## config.mk

```make
export PLATFORM = ihp-sg13g2
export DESIGN_NAME = parking_gate_scheduler_flat
export DESIGN_NICKNAME = d
export VERILOG_FILES = /design/src/rtl/parking_pkg.sv /design/src/rtl/parking_gate_scheduler_if.sv /design/src/rtl/parking_rr_arbiter.sv /design/src/rtl/parking_gate_scheduler.sv /design/src/flat_wrapper.sv
export SDC_FILE = /design/constraint.sdc
export NUM_CORES = 1
export LEC_CHECK = 0
export BUFFER_PORTS_ARGS = -buffer_cell sg13g2_buf_2
export CAP_MARGIN = 10
export CORE_MARGIN = 20
export CORE_UTILIZATION = 58
export CTS_CLUSTER_DIAMETER = 150
export DETAILED_ROUTE_END_ITERATION = 12
export GPL_TIMING_DRIVEN = 0
export PLACE_DENSITY = 0.91
export SLEW_MARGIN = 20
export SYNTH_ARGS = -nofsm -noshare
export SYNTH_HDL_FRONTEND = slang
export SYNTH_SLANG_ARGS = --single-unit
export TNS_END_PERCENT = 50
```

## constraint.sdc

```tcl
create_clock -name clk -period 1.9 [get_ports clk]
set_input_delay 0.095 -clock clk [delete_from_list [all_inputs] [get_ports clk]]
set_output_delay 0.095 -clock clk [all_outputs]
set_load 0.02 [all_outputs]
```

## src/rtl/parking_pkg.sv

```systemverilog
// Shared state encoding, direction constants, default timing and the
// admission rule used by the parking gate scheduler.
package parking_pkg;

  typedef enum logic [1:0] {IDLE, DECIDE, PULSE, GAP} state_t;

  localparam logic DIR_ENTRY = 1'b0;
  localparam logic DIR_EXIT  = 1'b1;

  localparam int DEF_NUM_GATES      = 4;
  localparam int DEF_PULSE_CYCLES   = 2;
  localparam int DEF_GAP_CYCLES     = 2;
  localparam int DEF_BARRIER_CYCLES = 8;

  // University cars fall back to the free area when the uni area is full.
  function automatic logic admit(input logic dir, input logic uni,
                                 input logic uni_vac, input logic vac);
    if (dir == DIR_EXIT) return 1'b1;
    if (uni) return uni_vac | vac;
    return vac;
  endfunction

endpackage

```

## src/rtl/parking_gate_scheduler_if.sv

```systemverilog
// Gate-side and occupancy-counter-side signals of the parking gate scheduler.
interface parking_gate_scheduler_if #(
  parameter int NUM_GATES = parking_pkg::DEF_NUM_GATES
);
  logic [NUM_GATES-1:0] gate_req;
  logic [NUM_GATES-1:0] gate_dir;
  logic [NUM_GATES-1:0] gate_uni;
  logic [NUM_GATES-1:0] gate_ack;
  logic [NUM_GATES-1:0] gate_accept;
  logic [NUM_GATES-1:0] barrier_open;
  logic                 uni_is_vacated_space;
  logic                 is_vacated_space;
  logic                 car_entered;
  logic                 is_uni_car_enterd;
  logic                 car_exited;
  logic                 is_uni_car_exited;

  modport master (
    output gate_req, gate_dir, gate_uni, uni_is_vacated_space, is_vacated_space,
    input  gate_ack, gate_accept, barrier_open,
    input  car_entered, is_uni_car_enterd, car_exited, is_uni_car_exited
  );

  modport slave (
    input  gate_req, gate_dir, gate_uni, uni_is_vacated_space, is_vacated_space,
    output gate_ack, gate_accept, barrier_open,
    output car_entered, is_uni_car_enterd, car_exited, is_uni_car_exited
  );
endinterface

```

## src/rtl/parking_rr_arbiter.sv

```systemverilog
// Combinational round-robin arbiter: first requester at or after ptr wins,
// wrapping at NUM_GATES.
module parking_rr_arbiter #(
  parameter int NUM_GATES = 4,
  parameter int IDX_W     = (NUM_GATES > 1) ? $clog2(NUM_GATES) : 1
) (
  input  logic [NUM_GATES-1:0] req,
  input  logic [IDX_W-1:0]     ptr,
  output logic [NUM_GATES-1:0] grant,
  output logic [IDX_W-1:0]     grant_idx,
  output logic                 grant_valid
);

  logic [IDX_W-1:0] pos;

  always_comb begin
    grant       = '0;
    grant_idx   = '0;
    grant_valid = 1'b0;
    pos         = '0;
    for (int i = 0; i < NUM_GATES; i++) begin
      pos = IDX_W'((int'(ptr) + i) % NUM_GATES);
      if (!grant_valid && req[pos]) begin
        grant_valid = 1'b1;
        grant_idx   = pos;
        grant[pos]  = 1'b1;
      end
    end
  end

endmodule

```

## src/rtl/parking_gate_scheduler.sv

```systemverilog
// Serialises gate entry/exit requests into one-at-a-time occupancy counter
// events, admits or denies entries, and times each gate's barrier.
module parking_gate_scheduler
  import parking_pkg::*;
#(
  parameter int NUM_GATES      = DEF_NUM_GATES,
  parameter int PULSE_CYCLES   = DEF_PULSE_CYCLES,
  parameter int GAP_CYCLES     = DEF_GAP_CYCLES,
  parameter int BARRIER_CYCLES = DEF_BARRIER_CYCLES
) (
  input  logic                     clk,
  input  logic                     rst,
  parking_gate_scheduler_if.slave  bus,
  output logic                     busy,
  output logic [15:0]              deny_count
);

  localparam int IDX_W = (NUM_GATES > 1) ? $clog2(NUM_GATES) : 1;
  localparam int TW    = $clog2(BARRIER_CYCLES + 1);
  localparam int CW    = 16;

  state_t               state, next_state;
  logic [IDX_W-1:0]     ptr, next_ptr, sel_idx, exit_idx, entry_idx;
  logic [NUM_GATES-1:0] lat_grant, next_grant, exit_grant, entry_grant;
  logic [NUM_GATES-1:0] exit_req, entry_req, barrier_vec;
  logic [NUM_GATES-1:0] ack_q, ack_d, accept_q, accept_d;
  logic                 lat_dir, next_dir, lat_uni, next_uni;
  logic                 exit_valid, entry_valid, accept, load_barrier;
  logic                 entered_q, entered_d, uni_in_q, uni_in_d;
  logic                 exited_q, exited_d, uni_out_q, uni_out_d;
  logic [CW-1:0]        cnt, next_cnt;
  logic [15:0]          deny_d;

  assign exit_req  = bus.gate_req & bus.gate_dir;
  assign entry_req = bus.gate_req & ~bus.gate_dir;

  parking_rr_arbiter #(.NUM_GATES(NUM_GATES), .IDX_W(IDX_W)) u_exit_arb (
    .req(exit_req), .ptr(ptr), .grant(exit_grant),
    .grant_idx(exit_idx), .grant_valid(exit_valid)
  );

  parking_rr_arbiter #(.NUM_GATES(NUM_GATES), .IDX_W(IDX_W)) u_entry_arb (
    .req(entry_req), .ptr(ptr), .grant(entry_grant),
    .grant_idx(entry_idx), .grant_valid(entry_valid)
  );

  assign sel_idx = exit_valid ? exit_idx : entry_idx;
  assign accept  = admit(lat_dir, lat_uni, bus.uni_is_vacated_space, bus.is_vacated_space);

  // Event outputs are computed from next_state so they are registered yet
  // line up with the PULSE state they belong to.
  always_comb begin
    next_state   = state;
    next_ptr     = ptr;
    next_grant   = lat_grant;
    next_dir     = lat_dir;
    next_uni     = lat_uni;
    next_cnt     = cnt;
    ack_d        = '0;
    accept_d     = '0;
    deny_d       = deny_count;
    load_barrier = 1'b0;
    unique case (state)
      IDLE: begin
        if (exit_valid || entry_valid) begin
          next_state = DECIDE;
          next_grant = exit_valid ? exit_grant : entry_grant;
          next_dir   = exit_valid ? DIR_EXIT : DIR_ENTRY;
          next_uni   = |(bus.gate_uni & next_grant);
          next_ptr   = IDX_W'((int'(sel_idx) + 1) % NUM_GATES);
        end
      end
      DECIDE: begin
        ack_d    = lat_grant;
        accept_d = accept ? lat_grant : '0;
        next_cnt = '0;
        if (accept) begin
          next_state = PULSE;
        end else begin
          next_state = GAP;
          if (deny_count != 16'hFFFF) deny_d = deny_count + 16'd1;
        end
      end
      PULSE: begin
        load_barrier = (cnt == '0);
        if (cnt == CW'(PULSE_CYCLES - 1)) begin
          next_state = GAP;
          next_cnt   = '0;
        end else begin
          next_cnt = cnt + CW'(1);
        end
      end
      GAP: begin
        if (cnt == CW'(GAP_CYCLES - 1)) begin
          next_state = IDLE;
          next_cnt   = '0;
        end else begin
          next_cnt = cnt + CW'(1);
        end
      end
      default: next_state = IDLE;
    endcase
    entered_d = (next_state == PULSE) && (next_dir == DIR_ENTRY);
    exited_d  = (next_state == PULSE) && (next_dir == DIR_EXIT);
    uni_in_d  = entered_d && next_uni;
    uni_out_d = exited_d && next_uni;
  end

  always_ff @(posedge clk or posedge rst) begin
    if (rst) begin
      state      <= IDLE;
      ptr        <= '0;
      lat_grant  <= '0;
      lat_dir    <= DIR_ENTRY;
      lat_uni    <= 1'b0;
      cnt        <= '0;
      ack_q      <= '0;
      accept_q   <= '0;
      entered_q  <= 1'b0;
      uni_in_q   <= 1'b0;
      exited_q   <= 1'b0;
      uni_out_q  <= 1'b0;
      deny_count <= '0;
    end else begin
      state      <= next_state;
      ptr        <= next_ptr;
      lat_grant  <= next_grant;
      lat_dir    <= next_dir;
      lat_uni    <= next_uni;
      cnt        <= next_cnt;
      ack_q      <= ack_d;
      accept_q   <= accept_d;
      entered_q  <= entered_d;
      uni_in_q   <= uni_in_d;
      exited_q   <= exited_d;
      uni_out_q  <= uni_out_d;
      deny_count <= deny_d;
    end
  end

  // A reload restarts the timer even if the barrier is still open.
  for (genvar g = 0; g < NUM_GATES; g++) begin : g_barrier
    logic [TW-1:0] timer;
    always_ff @(posedge clk or posedge rst) begin
      if (rst) begin
        timer <= '0;
      end else if (load_barrier && lat_grant[g]) begin
        timer <= TW'(BARRIER_CYCLES);
      end else if (timer != '0) begin
        timer <= timer - TW'(1);
      end
    end
    assign barrier_vec[g] = (timer != '0);
  end

  assign busy                  = (state != IDLE);
  assign bus.gate_ack          = ack_q;
  assign bus.gate_accept       = accept_q;
  assign bus.barrier_open      = barrier_vec;
  assign bus.car_entered       = entered_q;
  assign bus.is_uni_car_enterd = uni_in_q;
  assign bus.car_exited        = exited_q;
  assign bus.is_uni_car_exited = uni_out_q;

endmodule
```

## src/flat_wrapper.sv

```systemverilog
// flat-port wrapper written by rule: the top's interface ports become plain ports
module parking_gate_scheduler_flat import parking_pkg::*;
#(
  parameter int NUM_GATES      = DEF_NUM_GATES,
  parameter int PULSE_CYCLES   = DEF_PULSE_CYCLES,
  parameter int GAP_CYCLES     = DEF_GAP_CYCLES,
  parameter int BARRIER_CYCLES = DEF_BARRIER_CYCLES
)
  (clk, rst, busy, deny_count, bus_gate_req, bus_gate_dir, bus_gate_uni, bus_uni_is_vacated_space, bus_is_vacated_space, bus_gate_ack, bus_gate_accept, bus_barrier_open, bus_car_entered, bus_is_uni_car_enterd, bus_car_exited, bus_is_uni_car_exited);
  parking_gate_scheduler_if #(.NUM_GATES(NUM_GATES)) bus_i ();
  input  logic clk;
  input  logic rst;
  output logic busy;
  output logic [15:0] deny_count;
  input wire logic [$bits(bus_i.gate_req)-1:0] bus_gate_req;
  input wire logic [$bits(bus_i.gate_dir)-1:0] bus_gate_dir;
  input wire logic [$bits(bus_i.gate_uni)-1:0] bus_gate_uni;
  input wire logic [$bits(bus_i.uni_is_vacated_space)-1:0] bus_uni_is_vacated_space;
  input wire logic [$bits(bus_i.is_vacated_space)-1:0] bus_is_vacated_space;
  output wire logic [$bits(bus_i.gate_ack)-1:0] bus_gate_ack;
  output wire logic [$bits(bus_i.gate_accept)-1:0] bus_gate_accept;
  output wire logic [$bits(bus_i.barrier_open)-1:0] bus_barrier_open;
  output wire logic [$bits(bus_i.car_entered)-1:0] bus_car_entered;
  output wire logic [$bits(bus_i.is_uni_car_enterd)-1:0] bus_is_uni_car_enterd;
  output wire logic [$bits(bus_i.car_exited)-1:0] bus_car_exited;
  output wire logic [$bits(bus_i.is_uni_car_exited)-1:0] bus_is_uni_car_exited;
  assign bus_i.gate_req = bus_gate_req;
  assign bus_i.gate_dir = bus_gate_dir;
  assign bus_i.gate_uni = bus_gate_uni;
  assign bus_i.uni_is_vacated_space = bus_uni_is_vacated_space;
  assign bus_i.is_vacated_space = bus_is_vacated_space;
  assign bus_gate_ack = bus_i.gate_ack;
  assign bus_gate_accept = bus_i.gate_accept;
  assign bus_barrier_open = bus_i.barrier_open;
  assign bus_car_entered = bus_i.car_entered;
  assign bus_is_uni_car_enterd = bus_i.is_uni_car_enterd;
  assign bus_car_exited = bus_i.car_exited;
  assign bus_is_uni_car_exited = bus_i.is_uni_car_exited;
  parking_gate_scheduler #(.NUM_GATES(NUM_GATES), .PULSE_CYCLES(PULSE_CYCLES), .GAP_CYCLES(GAP_CYCLES), .BARRIER_CYCLES(BARRIER_CYCLES)) u_core (.clk(clk), .rst(rst), .bus(bus_i), .busy(busy), .deny_count(deny_count));
endmodule
```

# Yosys cells after proc, flatten, opt, wreduce, memory -nomap -nowiden
# Cells that the tools add are included.
classes:
  n_addsub: 10
  magnitude_cmp: 8
  eq_ne: 6
  n_mux: 81
  n_bitwise: 13
  n_reduce_logical: 41
ops:
  columns: ["operator", "n"]
  rows:
  - ["4-bit 2-to-1 mux", 20]
  - ["1-bit 2-to-1 mux", 34]
  - ["16-bit by 1-bit adder with 16-bit output, second input constant", 2]
  - ["16-bit one-hot mux with 2 select lines", 1]
  - ["2-bit 2-to-1 mux", 12]
  - ["4-bit OR", 6]
  - ["1-bit logical AND", 18]
  - ["1-bit binary-select mux with 2-bit select", 8]
  - ["16-bit by 1-bit equality test with 1-bit output, second input constant", 1]
  - ["16-bit logical NOT", 1]
  - ["16-bit 2-to-1 mux", 1]
  - ["16-bit != test, second input constant", 1]
  - ["4-bit nonzero test", 4]
  - ["4-bit by 1-bit subtractor with 4-bit output, second input constant", 4]
  - ["4-bit bitwise AND", 3]
  - ["2-bit by 3-bit less-than comparator with 1-bit output, second input constant", 4]
  - ["2-bit nonzero test", 6]
  - ["1-bit demux with 2-bit select", 4]
  - ["2-bit by 1-bit >= comparator with 1-bit output, second input constant", 4]
  - ["2-bit one-hot mux with 4 select lines", 1]
  - ["2-bit equality test, second input constant", 3]
  - ["1-bit logical NOT", 6]
  - ["2-bit by 1-bit adder with 2-bit output, second input constant", 2]
  - ["2-bit adder, second input constant", 2]
  - ["10 further kinds", 11]
totals:
  ff_bits: 70
  input_bits: 16
  out_inout_bits: 33

# Longest topological paths before layout
# Gate-level depths: netlist of the first run.
logic_depth:
  word_depth: 20
  mapped_depth: 8

# Cells and area by module
# A second synthesis of the first run with hierarchy kept.
hier_totals:
  hier_cells: 412
  hier_area_um2: 6822.0
by_module_without_submodules:
  columns: ["module", "instances", "cells_per_inst", "area_per_inst_um2", "seq_area_each_um2"]
  rows:
  - ["parking_gate_scheduler", 1, 346, 6201.5, 3429.2]
  - ["parking_rr_arbiter (u_core.u_entry_arb)", 1, 35, 317.5, 0.0]
  - ["parking_rr_arbiter (u_core.u_exit_arb)", 1, 31, 303.0, 0.0]

# Least setup slack after synthesis of the first run
# OpenSTA, ideal clock, no wires.
synth_timing:
  path_type: "flip-flop to flip-flop"
  from: "reg u_core.cnt[0]"
  to: "reg u_core.cnt[15]"
  setup_time_ns: 0.122
  arrival_time_ns: 1.380
  t_required_ns: 1.778
  slack_ns: 0.398
  path_stages_with_launch: 8
  n_path_buf: 0
  path_cell_list: "dfrbpq_1 and4_1 and4_2 nand3_1 nor2_2 nand4_1 nor3_2 mux2_1"
synth_between:
  elab_chain_len: 3
  word_cells_on_any_way: 4
  classes_between: "add/sub: 1; eq/ne: 1; mux: 2"
synth_rtl:
  columns: ["item", "line_no", "source"]
  rows:
  - ["from (decl)", "parking_gate_scheduler.sv:31", "logic [CW-1:0] cnt, next_cnt;"]
  - ["from (signal assigned)", "parking_gate_scheduler.sv:130", "cnt <= next_cnt;"]
  - ["16-bit by 1-bit adder with 16-bit output / 16-bit by 1-bit equality test with 1-bit output (equally long branches)", null, null]
  - ["16-bit 2-to-1 mux *", "parking_gate_scheduler.sv:86, parking_gate_scheduler.sv:94", null]
  - ["16-bit one-hot mux with 2 select lines *", "parking_gate_scheduler.sv:63", "unique case (state)"]
# Every way passes the cells marked *; elsewhere a longest branch is shown, timed or not.
# A chain may end at the register's enable or synchronous reset.

# Worst setup path after layout of the first run
layout_timing:
  from: "reg u_core.state[0]"
  to: "reg u_core.deny_count[12]"
layout_between:
  elab_chain_len: 2
layout_rtl:
  columns: ["item", "line_no", "source"]
  rows:
  - ["from (decl)", "parking_gate_scheduler.sv:22", "state_t state, next_state;"]
  - ["from (signal assigned)", "parking_gate_scheduler.sv:125", "state <= next_state;"]
  - ["2-bit by 1-bit equality test with 1-bit output", "parking_gate_scheduler.sv:63", null]
  - ["3-bit AND reduction (no line)", null, null]
  - ["to (signal assigned)", "parking_gate_scheduler.sv:137", "deny_count <= deny_d;"]
  - ["to (decl)", "parking_gate_scheduler.sv:15", "output logic [15:0] deny_count"]
# Every way passes these cells.

==> reports/summary.txt, run 1 <==
Top Ports = 49
Max stage delay cell, worst path = dfrbpq_1
CTS tree = done
RSZ-0062 raised after global routing = no
Reg2Reg Launch Point = u_core.state[0]
CTS buffer count = 17
top post-synthesis cells by area = dfrbpq_1, nand2_1, o21ai_1
post-synthesis simple-gate area fraction = 26.79%
Starting Density = 60.36%
area share of the largest cell type after synthesis = 52.96%
worst-path fanout max = 8
DR WL Metal3 = 4.871 mm
Final setup viols = 0
critical-path cell list = nor2b_2 -> buf_1 -> nand3_1 -> buf_4 -> nor4_1 -> nor2b_1 -> and3_1 -> nand3_1 -> xnor2_1
Clock Root Buffer = buf_4
Worst Setup Path Type = reg2reg
Total GRT Usage = 7.859%
startpoint types = flop
post-CTS sizing = 0
Ys Warns = 1
Final Cell Area = 0.007541 mm^2
VDD IR max = 11170 uV
Layout Utilization = 70.29%
Metal3 usage = 10.88%
antenna diode count = 0
die span in x = 145.7 um
Metal4 Resource Use GR = 0.1082%
Routed WL = 12.24 mm
Final #Nets = 495
Top delay family on crit path = simple AND/OR/NAND/NOR gates
count leader, synth = dfrbpq_1
Worst EP required = 2110 ps
final period utilization = 91.72%
Die Y = 145.7 um
Vias/cell = 6.567
1st-pass router iterations = 4
initial DRC count = 186
Worst-Skew Late Latency = 330 ps
Setup WS post-layout = 157.3 ps
multiplexer share of the synthesized area = 2.522%
Final Max Slew Viols = 0
instance count of the mapped netlist = 389
Rel. slew slack = 74.11%
status = finished with violations
top_reg_cell synth = dfrbpq_1
placed cell count = 458
Yosys reg bits = 70
Syn-to-layout area delta = 16.45%
Post-synth top cells = dfrbpq_1, nand2_1, o21ai_1
vias in the first global route = 3115
largest family of logic cells by synthesized area = simple AND/OR/NAND/NOR gates
CP bufs+invs = 2
Crit path largest cell delay = 250 ps
via count = 3198
synthesized area = 0.006476 mm^2
Worst-Margin Slew = 649.1 ps
# DRC = 0
Area after DPL = 0.007063 mm^2
LEAKAGE = 246.7 nW
Setup crit start = u_core.state[0]
violated checks = max-fanout violations
H-tree depth = 4
Distinct cells, synth = 29
CTS clk-pin slew, worst paths = 30 ps
ratio of cells with drive above 1 in the final layout = 14.37%
# port buffers = 48
crit path time final = 1743 ps
Filler cells = 492
Most Crowded Layer GR = Metal2
DRT antenna net count = 0
Placeable Area = 0.01073 mm^2
hpwl dp = 9.329 mm
final std cells w/o fill = 487
syn avg cell area = 16.65 um^2
grt Metal2 use = 21.84%
final hold vios = 0
Metal2 WL = 6.816 mm
sequential element share of the synthesized area = 52.96%
row cnt = 27
combined area of the multi-input logic cells = 0.002878 mm^2
Metal4 WL post-DR = 532 um
RD Place Congestion = 0.5266
PD cells = 644.2 mW/mm^2
Hold Slack = 119.1 ps
Critical Path Most Common Cell = nand3_1
initial antenna violation count = 0
clock sinks = 70
Worst EP arrival = 1950 ps
worst min-delay path category = in2reg
area leader, netlist = dfrbpq_1
CP Capture Type = flop
syn nets = 405
clk_skew = 3.691 ps
XOR/XNOR share of the synthesized area = 4.035%
max-cap viol count = 0
well tap count = 0
dpl ws = 173.7 ps
die area = 0.02122 mm^2
min-delay src = bus_is_vacated_space
first-pass GRT wire length = 19.44 mm
DR WL/cell = 25.13 um
Fmax = 573.8 MHz
Compound-Gate Fraction of Synth Area = 11.09%
max-fanout violation count = 1
gr ovfl total = 0
Reg area = 0.003429 mm^2
maximum root-to-sink buffer count = 2
largest net degree at the start of global routing = 17
power by group:
| part | switching, mW | total [mW] | internal (mW) |
|---|---|---|---|
| Sequential | 0.189 | 2.64 | 2.45 |
| Combinational | 0.701 | 1.17 | 0.470 |
| Clock | 0.399 | 1.05 | 0.649 |
| Total | 1.29 | 4.86 | 3.57 |
per-stage QoR:
stage               TNS (ps)  power, mW
global route               0      5.066
detailed placement         0      3.810
CTS                        0      4.862
finish                     0      4.857
global placement       -2455      3.703
floorplan                  0      3.400
cell families after synthesis:
logic type,after synthesis
simple gates,191
buf+inv,29
compound gates,72
xor+xnor,18
mux,9
flops,70
flip-flops by register name (all words and copies together) (netlist names), 2 cells and up:
| signal | cells |
|---|---|
| u_core.bus.gate_accept | 4 |
| u_core.bus.gate_ack | 4 |
| u_core.lat_grant | 4 |
| u_core.state | 2 |
| u_core.cnt | 16 |
| u_core.ptr | 2 |
| u_core.g_barrier.timer | 16 |
| u_core.deny_count | 16 |
worst paths after layout:
path	slack [ps]	cells past startpoint	end
min in group asynchronous	250	4	u_core.bus.gate_ack[3]
worst max register to register	160	9	u_core.deny_count[12]
max in group asynchronous	1060	6	u_core.cnt[12]
worst max-delay path	160	9	u_core.deny_count[12]
worst min-delay path	120	5	u_core.state[0]
worst min register to register	290	1	u_core.deny_count[5]
cell usage in the layout (no fill, tap or decap), drive strengths merged:
cell type / instances
xnor2: 11
nor2b: 11
nand4: 7
mux2: 9
nand3b: 6
and3: 7
nor3: 12
dfrbpq: 70
or4: 1
a22oi: 10
a21oi: 23
dlygate4sd3: 1
and4: 3
or2: 2
inv: 33
xor2: 7
o21ai: 29
nand2: 38
buf: 93
a221oi: 6
nor4: 11
nand2b: 18
a21o: 4
nand3: 28
nor2: 26
and2: 21
worst min-delay path, stage by stage:
cell	delay [ps]
buf_2	50
nor2_1	50
nand3_1	50
buf_4	100
nand3_1	50
layout make-up:
cell class                      count  share of cell area, %
Multi-Input combinational cell    290                  38.16
Inverter                           23                  1.660
Buffer                              6                 0.5775
Sequential cell                    70                  45.48
Timing Repair Buffer               71                  8.205
Clock inverter                     10                 0.7218
Clock buffer                       17                  5.197
repair_timing:
item	CTS	global route
hold endpoints to repair	1	0
hold buffers	1	0
setup buffers	0	1
endpoints found under the setup margin	0	1
layer usage:
layer / share of wire, % / vias up
Metal1: - / 1611
Metal2: 56 / 1466
Metal3: 40 / 119
Metal4: 4.3 / 2
Metal5: 0.15 / -
Power figures use the tool's default switching activity.
==> run 2: changes to the inputs <==
--- a/config.mk
+++ b/config.mk
@@ -13,6 +13,7 @@
 export DETAILED_ROUTE_END_ITERATION = 12
 export GPL_TIMING_DRIVEN = 0
 export PLACE_DENSITY = 0.91
+export RECOVER_POWER = 50
 export SLEW_MARGIN = 20
 export SYNTH_ARGS = -nofsm -noshare
 export SYNTH_HDL_FRONTEND = slang
==> reports/summary.txt, run 2 (synthesis results as in run 1) <==
RSZ-0062 raised after global routing = no (unchanged)
Setup crit start = u_core.state[0] (unchanged)
Metal4 WL post-DR = 590 um (was 532 um)
VDD IR max = 10370 uV (was 11170 uV)
via count = 3160 (was 3198)
top flop regs = u_core.cnt: 16 flops, u_core.deny_count: 16 flops, u_core.g_barrier.timer: 16 flops (unchanged)
Placeable Area = 0.01073 mm^2 (unchanged)
clk_skew = 2.340 ps (was 3.691 ps)
timing endpoint of the critical path = u_core.deny_count[12] (unchanged)
1st-pass router iterations = 5 (was 4)
Total GRT Usage = 7.859% (unchanged)
row cnt = 27 (unchanged)
max-fanout violation count = 1 (unchanged)
Worst EP required = 2110 ps (about the same)
Die Y = 145.7 um (unchanged)
violated checks = max-fanout violations (unchanged)
maximum root-to-sink buffer count = 2 (unchanged)
Starting Density = 60.36% (unchanged)
max-cap viol count = 0 (unchanged)
Syn-to-layout area delta = 15.72% (was 16.45%)
first-pass GRT wire length = 19.44 mm (unchanged)
largest net degree at the start of global routing = 17 (unchanged)
Worst EP arrival = 1970 ps (was 1950 ps)
Metal2 WL = 6.752 mm (was 6.816 mm)
RD Place Congestion = 0.5266 (unchanged)
CTS clk-pin slew, worst paths = 30 ps (about the same)
worst min-delay path category = in2reg (unchanged)
Vias/cell = 6.489 (was 6.567)
Routed WL = 12.20 mm (was 12.24 mm)
flop-to-flop setup slack = 140 ps (was 160 ps)
final period utilization = 92.74% (was 91.72%)
Top Ports = 49 (unchanged)
initial antenna violation count = 0 (unchanged)
Final Max Slew Viols = 0 (unchanged)
Final #Nets = 495 (unchanged)
DRT antenna net count = 0 (unchanged)
DR WL Metal3 = 4.834 mm (was 4.871 mm)
Reg2Reg Depth = 9 (unchanged)
post-CTS sizing = 0 (unchanged)
Worst Setup Path Type = reg2reg (unchanged)
# DRC = 0 (unchanged)
clock sinks = 70 (unchanged)
LEAKAGE = 245.6 nW (was 246.7 nW)
CP Capture Type = flop (unchanged)
CTS buffer count = 17 (unchanged)
CTS tree = done (unchanged)
Reg2Reg Launch Point = u_core.state[0] (unchanged)
crit path time final = 1762 ps (was 1743 ps)
DR WL/cell = 25.04 um (was 25.13 um)
Rel. slew slack = 73.41% (was 74.11%)
startpoint types = flop (unchanged)
gr ovfl total = 0 (unchanged)
vias in the first global route = 3115 (unchanged)
Fmax = 567.5 MHz (was 573.8 MHz)
Power Total = 4.839 mW (was 4.857 mW)
die span in x = 145.7 um (unchanged)
status = finished with violations (unchanged)
Clock Root Buffer = buf_4 (unchanged)
well tap count = 0 (unchanged)
Worst-Margin Slew = 666.6 ps (was 649.1 ps)
initial DRC count = 163 (was 186)
# port buffers = 48 (unchanged)
PD cells = 645.7 mW/mm^2 (was 644.2 mW/mm^2)
worst-path fanout max = 8 (unchanged)
final hold vios = 0 (unchanged)
H-tree depth = 4 (unchanged)
Reg2Reg Capture Point = u_core.deny_count[12] (unchanged)
Worst-Skew Late Latency = 320 ps (was 330 ps)
commonest non-fill, non-tap cell in the layout = dfrbpq_1 (unchanged)
die area = 0.02122 mm^2 (unchanged)
most frequent cells in the layout = dfrbpq_1, buf_1, nand2_1 (was dfrbpq_1, buf_2, nand2_1)
antenna diode count = 0 (unchanged)
Sum Neg Setup Slack = 0 ps (unchanged)
ratio of cells with drive above 1 in the final layout = 9.035% (was 14.37%)
Final setup viols = 0 (unchanged)
hpwl dp = 9.329 mm (unchanged)
run 2: changes by cell type in the layout (fill, tap and decap cells not counted):
cell	previous run	this run
buf_1	27	53
buf_2	48	22
run 2: worst min path at each step:
stage	depth (start not counted)	end	from	slack, ps
after floorplan	2	u_core.lat_uni	bus_gate_uni[2]	200
after global placement	1	u_core.deny_count[5]	u_core.deny_count[5]	280
after detailed placement	1	u_core.deny_count[5]	u_core.deny_count[5]	280
after CTS	4	u_core.state[0]	bus_is_vacated_space	60
after global routing	4	u_core.lat_uni	bus_gate_uni[0]	130
final	5	u_core.state[0]	bus_is_vacated_space	120
run 2: area by class of cell:
type,instances,area [um^2]
Buffer,6,43.55
Clock buffer,17,391.9
Clock inverter,10,54.43
Fill cell,507,3235
Inverter,23,125.2
Multi-Input combinational cell,290,2878
Sequential cell,70,3429
Timing Repair Buffer,71,571.5
run 2: through the flow:
step | hold slack (ps) | cells | worst slack [ps] | utilization, % | area [um^2]
finish | 122.4 | 487 | 138.0 | 69.85 | 7493
global placement | 278.9 | 437 | -48.76 | 64.42 | 6911
detailed placement | 284.7 | 458 | 173.7 | 65.84 | 7063
CTS | 62.62 | 486 | 142.5 | 70.15 | 7526
global route | 133.9 | 487 | 41.59 | 69.85 | 7493
floorplan | 197.7 | 389 | 376.1 | - | 6476
run 2: report_power, final:
part | internal, mW | total (mW) | switching, mW
Sequential | 2.45 | 2.64 | 0.187
Clock | 0.649 | 1.05 | 0.396
Combinational | 0.459 | 1.16 | 0.698
Total | 3.56 | 4.84 | 1.28
run 2: critical path, cell delays in order (launching register included):
cell      delay [ps]
dfrbpq_1         260
nor2b_2          150
buf_1            180
nand3_1          130
buf_4            100
nor4_1           180
nor2b_1          220
and3_1           210
nand3_1          120
xnor2_1          110
run 2: timing repair:
item,in CTS,in global routing
setup buffers,0,1
hold endpoints to repair,1,0
setup endpoints to repair,0,1
hold buffers,1,0
run 2: per-layer routing:
layer / up-vias / GRT usage [%] / share of wire [%]
Metal4: 2 / 0.1082 / 4.8
Metal2: 1440 / 21.84 / 55
Metal1: 1609 / - / -
Metal3: 109 / 10.88 / 40
Metal5: - / 0 / 0.15
==> run 3: changes to the inputs <==
--- a/config.mk
+++ b/config.mk
@@ -13,7 +13,7 @@
 export DETAILED_ROUTE_END_ITERATION = 12
 export GPL_TIMING_DRIVEN = 0
 export PLACE_DENSITY = 0.91
-export RECOVER_POWER = 50
+export RECOVER_POWER = 100
 export SLEW_MARGIN = 20
 export SYNTH_ARGS = -nofsm -noshare
 export SYNTH_HDL_FRONTEND = slang
==> reports/summary.txt, run 3 (synthesis results as in run 1) <==
status = finished with violations (unchanged)
violated checks = max-fanout violations (unchanged)
Reg2Reg Capture Point = u_core.cnt[15] (was u_core.deny_count[12])
Syn-to-layout area delta = 15.38% (was 15.72%)
H-tree depth = 4 (unchanged)
top flop regs = u_core.cnt: 16 flops, u_core.deny_count: 16 flops, u_core.g_barrier.timer: 16 flops (unchanged)
worst min-delay path category = in2reg (unchanged)
# DRC = 0 (unchanged)
LEAKAGE = 245.3 nW (was 245.6 nW)
die area = 0.02122 mm^2 (unchanged)
DR WL/cell = 25.08 um (was 25.04 um)
maximum root-to-sink buffer count = 2 (unchanged)
largest net degree at the start of global routing = 17 (unchanged)
Worst EP required = 2110 ps (about the same)
Fmax = 563.1 MHz (was 567.5 MHz)
vias in the first global route = 3115 (unchanged)
CP bufs+invs = 0 (was 2)
Clock Root Buffer = buf_4 (unchanged)
1st-pass router iterations = 4 (was 5)
startpoint types = flop (unchanged)
Total GRT Usage = 7.859% (unchanged)
critical-path cell list = and4_1 -> and4_1 -> nand3_1 -> nor2_2 -> nand4_1 -> nor3_1 -> mux2_1 (was nor2b_2 -> buf_1 -> nand3_1 -> buf_4 -> nor4_1 -> nor2b_1 -> and3_1 -> nand3_1 -> xnor2_1)
Reg2Reg Launch Point = u_core.cnt[1] (was u_core.state[0])
initial antenna violation count = 0 (unchanged)
CTS tree = done (unchanged)
CTS buffer count = 17 (unchanged)
Critical Path Most Common Cell = and4_1 (was nand3_1)
Worst Hold Endpoint = u_core.state[0] (unchanged)
clk_skew = 2.601 ps (was 2.340 ps)
row cnt = 27 (unchanged)
final period utilization = 93.47% (was 92.74%)
gr ovfl total = 0 (unchanged)
RD Place Congestion = 0.5266 (unchanged)
Max stage delay cell, worst path = dfrbpq_1 (unchanged)
DR WL Metal3 = 4.838 mm (was 4.834 mm)
Metal2 WL = 6.842 mm (was 6.752 mm)
max-cap viol count = 0 (unchanged)
commonest non-fill, non-tap cell in the layout = dfrbpq_1 (unchanged)
Layout Utilization = 69.64% (was 69.85%)
Rel. slew slack = 73.41% (about the same)
hpwl dp = 9.329 mm (unchanged)
Final setup viols = 0 (unchanged)
ratio of cells with drive above 1 in the final layout = 7.187% (was 9.035%)
CTS clk-pin slew, worst paths = 30 ps (about the same)
Starting Density = 60.36% (unchanged)
Setup WS post-layout = 124.1 ps (was 138.0 ps)
antenna diode count = 0 (unchanged)
Area after DPL = 0.007063 mm^2 (unchanged)
Crit path largest cell delay = 260 ps (about the same)
Routed WL = 12.21 mm (was 12.20 mm)
hold path depth = 5 (unchanged)
Final #Nets = 495 (unchanged)
final hold vios = 0 (unchanged)
DRT antenna net count = 0 (unchanged)
max-fanout violation count = 1 (unchanged)
Top Ports = 49 (unchanged)
Top delay family on crit path = simple AND/OR/NAND/NOR gates (unchanged)
CP Capture Type = flop (unchanged)
Worst-Skew Late Latency = 320 ps (about the same)
PD cells = 646.0 mW/mm^2 (was 645.7 mW/mm^2)
initial DRC count = 172 (was 163)
clock sinks = 70 (unchanged)
# port buffers = 48 (unchanged)
Placeable Area = 0.01073 mm^2 (unchanged)
Worst-Margin Slew = 666.6 ps (about the same)
Hold Slack = 121.9 ps (was 122.4 ps)
die span in x = 145.7 um (unchanged)
flop-to-flop setup slack = 120 ps (was 140 ps)
crit path time final = 1776 ps (was 1762 ps)
dpl ws = 173.7 ps (unchanged)
Die Y = 145.7 um (unchanged)
Metal4 WL post-DR = 514 um (was 590 um)
min-delay src = bus_is_vacated_space (unchanged)
worst-path fanout max = 8 (unchanged)
Worst EP arrival = 1980 ps (was 1970 ps)
Worst Setup Path Type = reg2reg (unchanged)
Final Cell Area = 0.007472 mm^2 (was 0.007493 mm^2)
RSZ-0062 raised after global routing = no (unchanged)
first-pass GRT wire length = 19.44 mm (unchanged)
most frequent cells in the layout = dfrbpq_1, buf_1, nand2_1 (unchanged)
Final Max Slew Viols = 0 (unchanged)
well tap count = 0 (unchanged)
Reg2Reg Depth = 7 (was 9)
VDD IR max = 10340 uV (was 10370 uV)
Vias/cell = 6.483 (was 6.489)
Setup crit start = u_core.cnt[1] (was u_core.state[0])
max layer used = Metal5 (unchanged)
via count = 3157 (was 3160)
-- run 3: cell types whose count changed in the layout (fill, tap and decap cells not counted) --
| cell | change |
|---|---|
| and4_2 | -1 |
| buf_1 | +7 |
| nor3_2 | -1 |
| buf_2 | -7 |
| nor3_1 | +1 |
| and4_1 | +1 |
-- run 3: layout make-up --
type / instances / area, um^2
plain buffers: 6 / 43.55
clock buffers: 17 / 391.9
clock inverters: 10 / 54.43
fillers: 515 / 3257
inverters: 23 / 125.2
multi-input cells: 290 / 2869
flip-flops and latches: 70 / 3429
repair buffers: 71 / 558.8
-- run 3: per-layer routing --
layer | up-vias | global-route usage, %
Metal1 | 1612 | -
Metal2 | 1444 | 21.84
Metal3 | 99 | 10.88
Metal4 | 2 | 0.1082
Metal5 | - | 0
-- run 3: worst max-delay path by stage --
| stage | end | slack, ps | cells past startpoint |
|---|---|---|---|
| 6_report | u_core.cnt[15] | 120 | 7 |
| 5_1_grt | u_core.cnt[15] | 30 | 7 |
| 4_1_cts | u_core.g_barrier[2].timer[3] | 140 | 5 |
| 3_5_place_dp | u_core.deny_count[12] | 170 | 8 |
| 3_3_place_gp | u_core.deny_count[5] | -50 | 2 |
| 2_1_floorplan | u_core.bus.car_entered | 380 | 1 |
-- run 3: repair_timing --
action | in CTS | in global routing
setup buffers | 0 | 1
resized for setup | 0 | 0
hold endpoints to repair | 1 | 0
hold buffers | 1 | 0
setup endpoints to repair | 0 | 1
-- run 3: worst reg2reg max path: cells and delay by family, from the launching register on --
kind	cells	stage delay, ps
flip-flops	1	260
AND/OR/NAND/NOR	6	1220
multiplexers	1	190
-- run 3: report_power, final --
part | internal (mW) | switching [mW]
registers | 2.45 | 0.187
logic | 0.444 | 0.700
clock network | 0.649 | 0.398
total | 3.54 | 1.28
-- run 3: metrics by stage --
stage          power [mW]  TNS [ps]  std cells
6_report            4.827         0        487
5_1_grt             5.038         0        487
4_1_cts             4.862         0        486
3_5_place_dp        3.810         0        458
3_3_place_gp        3.703     -2455        437
2_1_floorplan       3.400         0        389
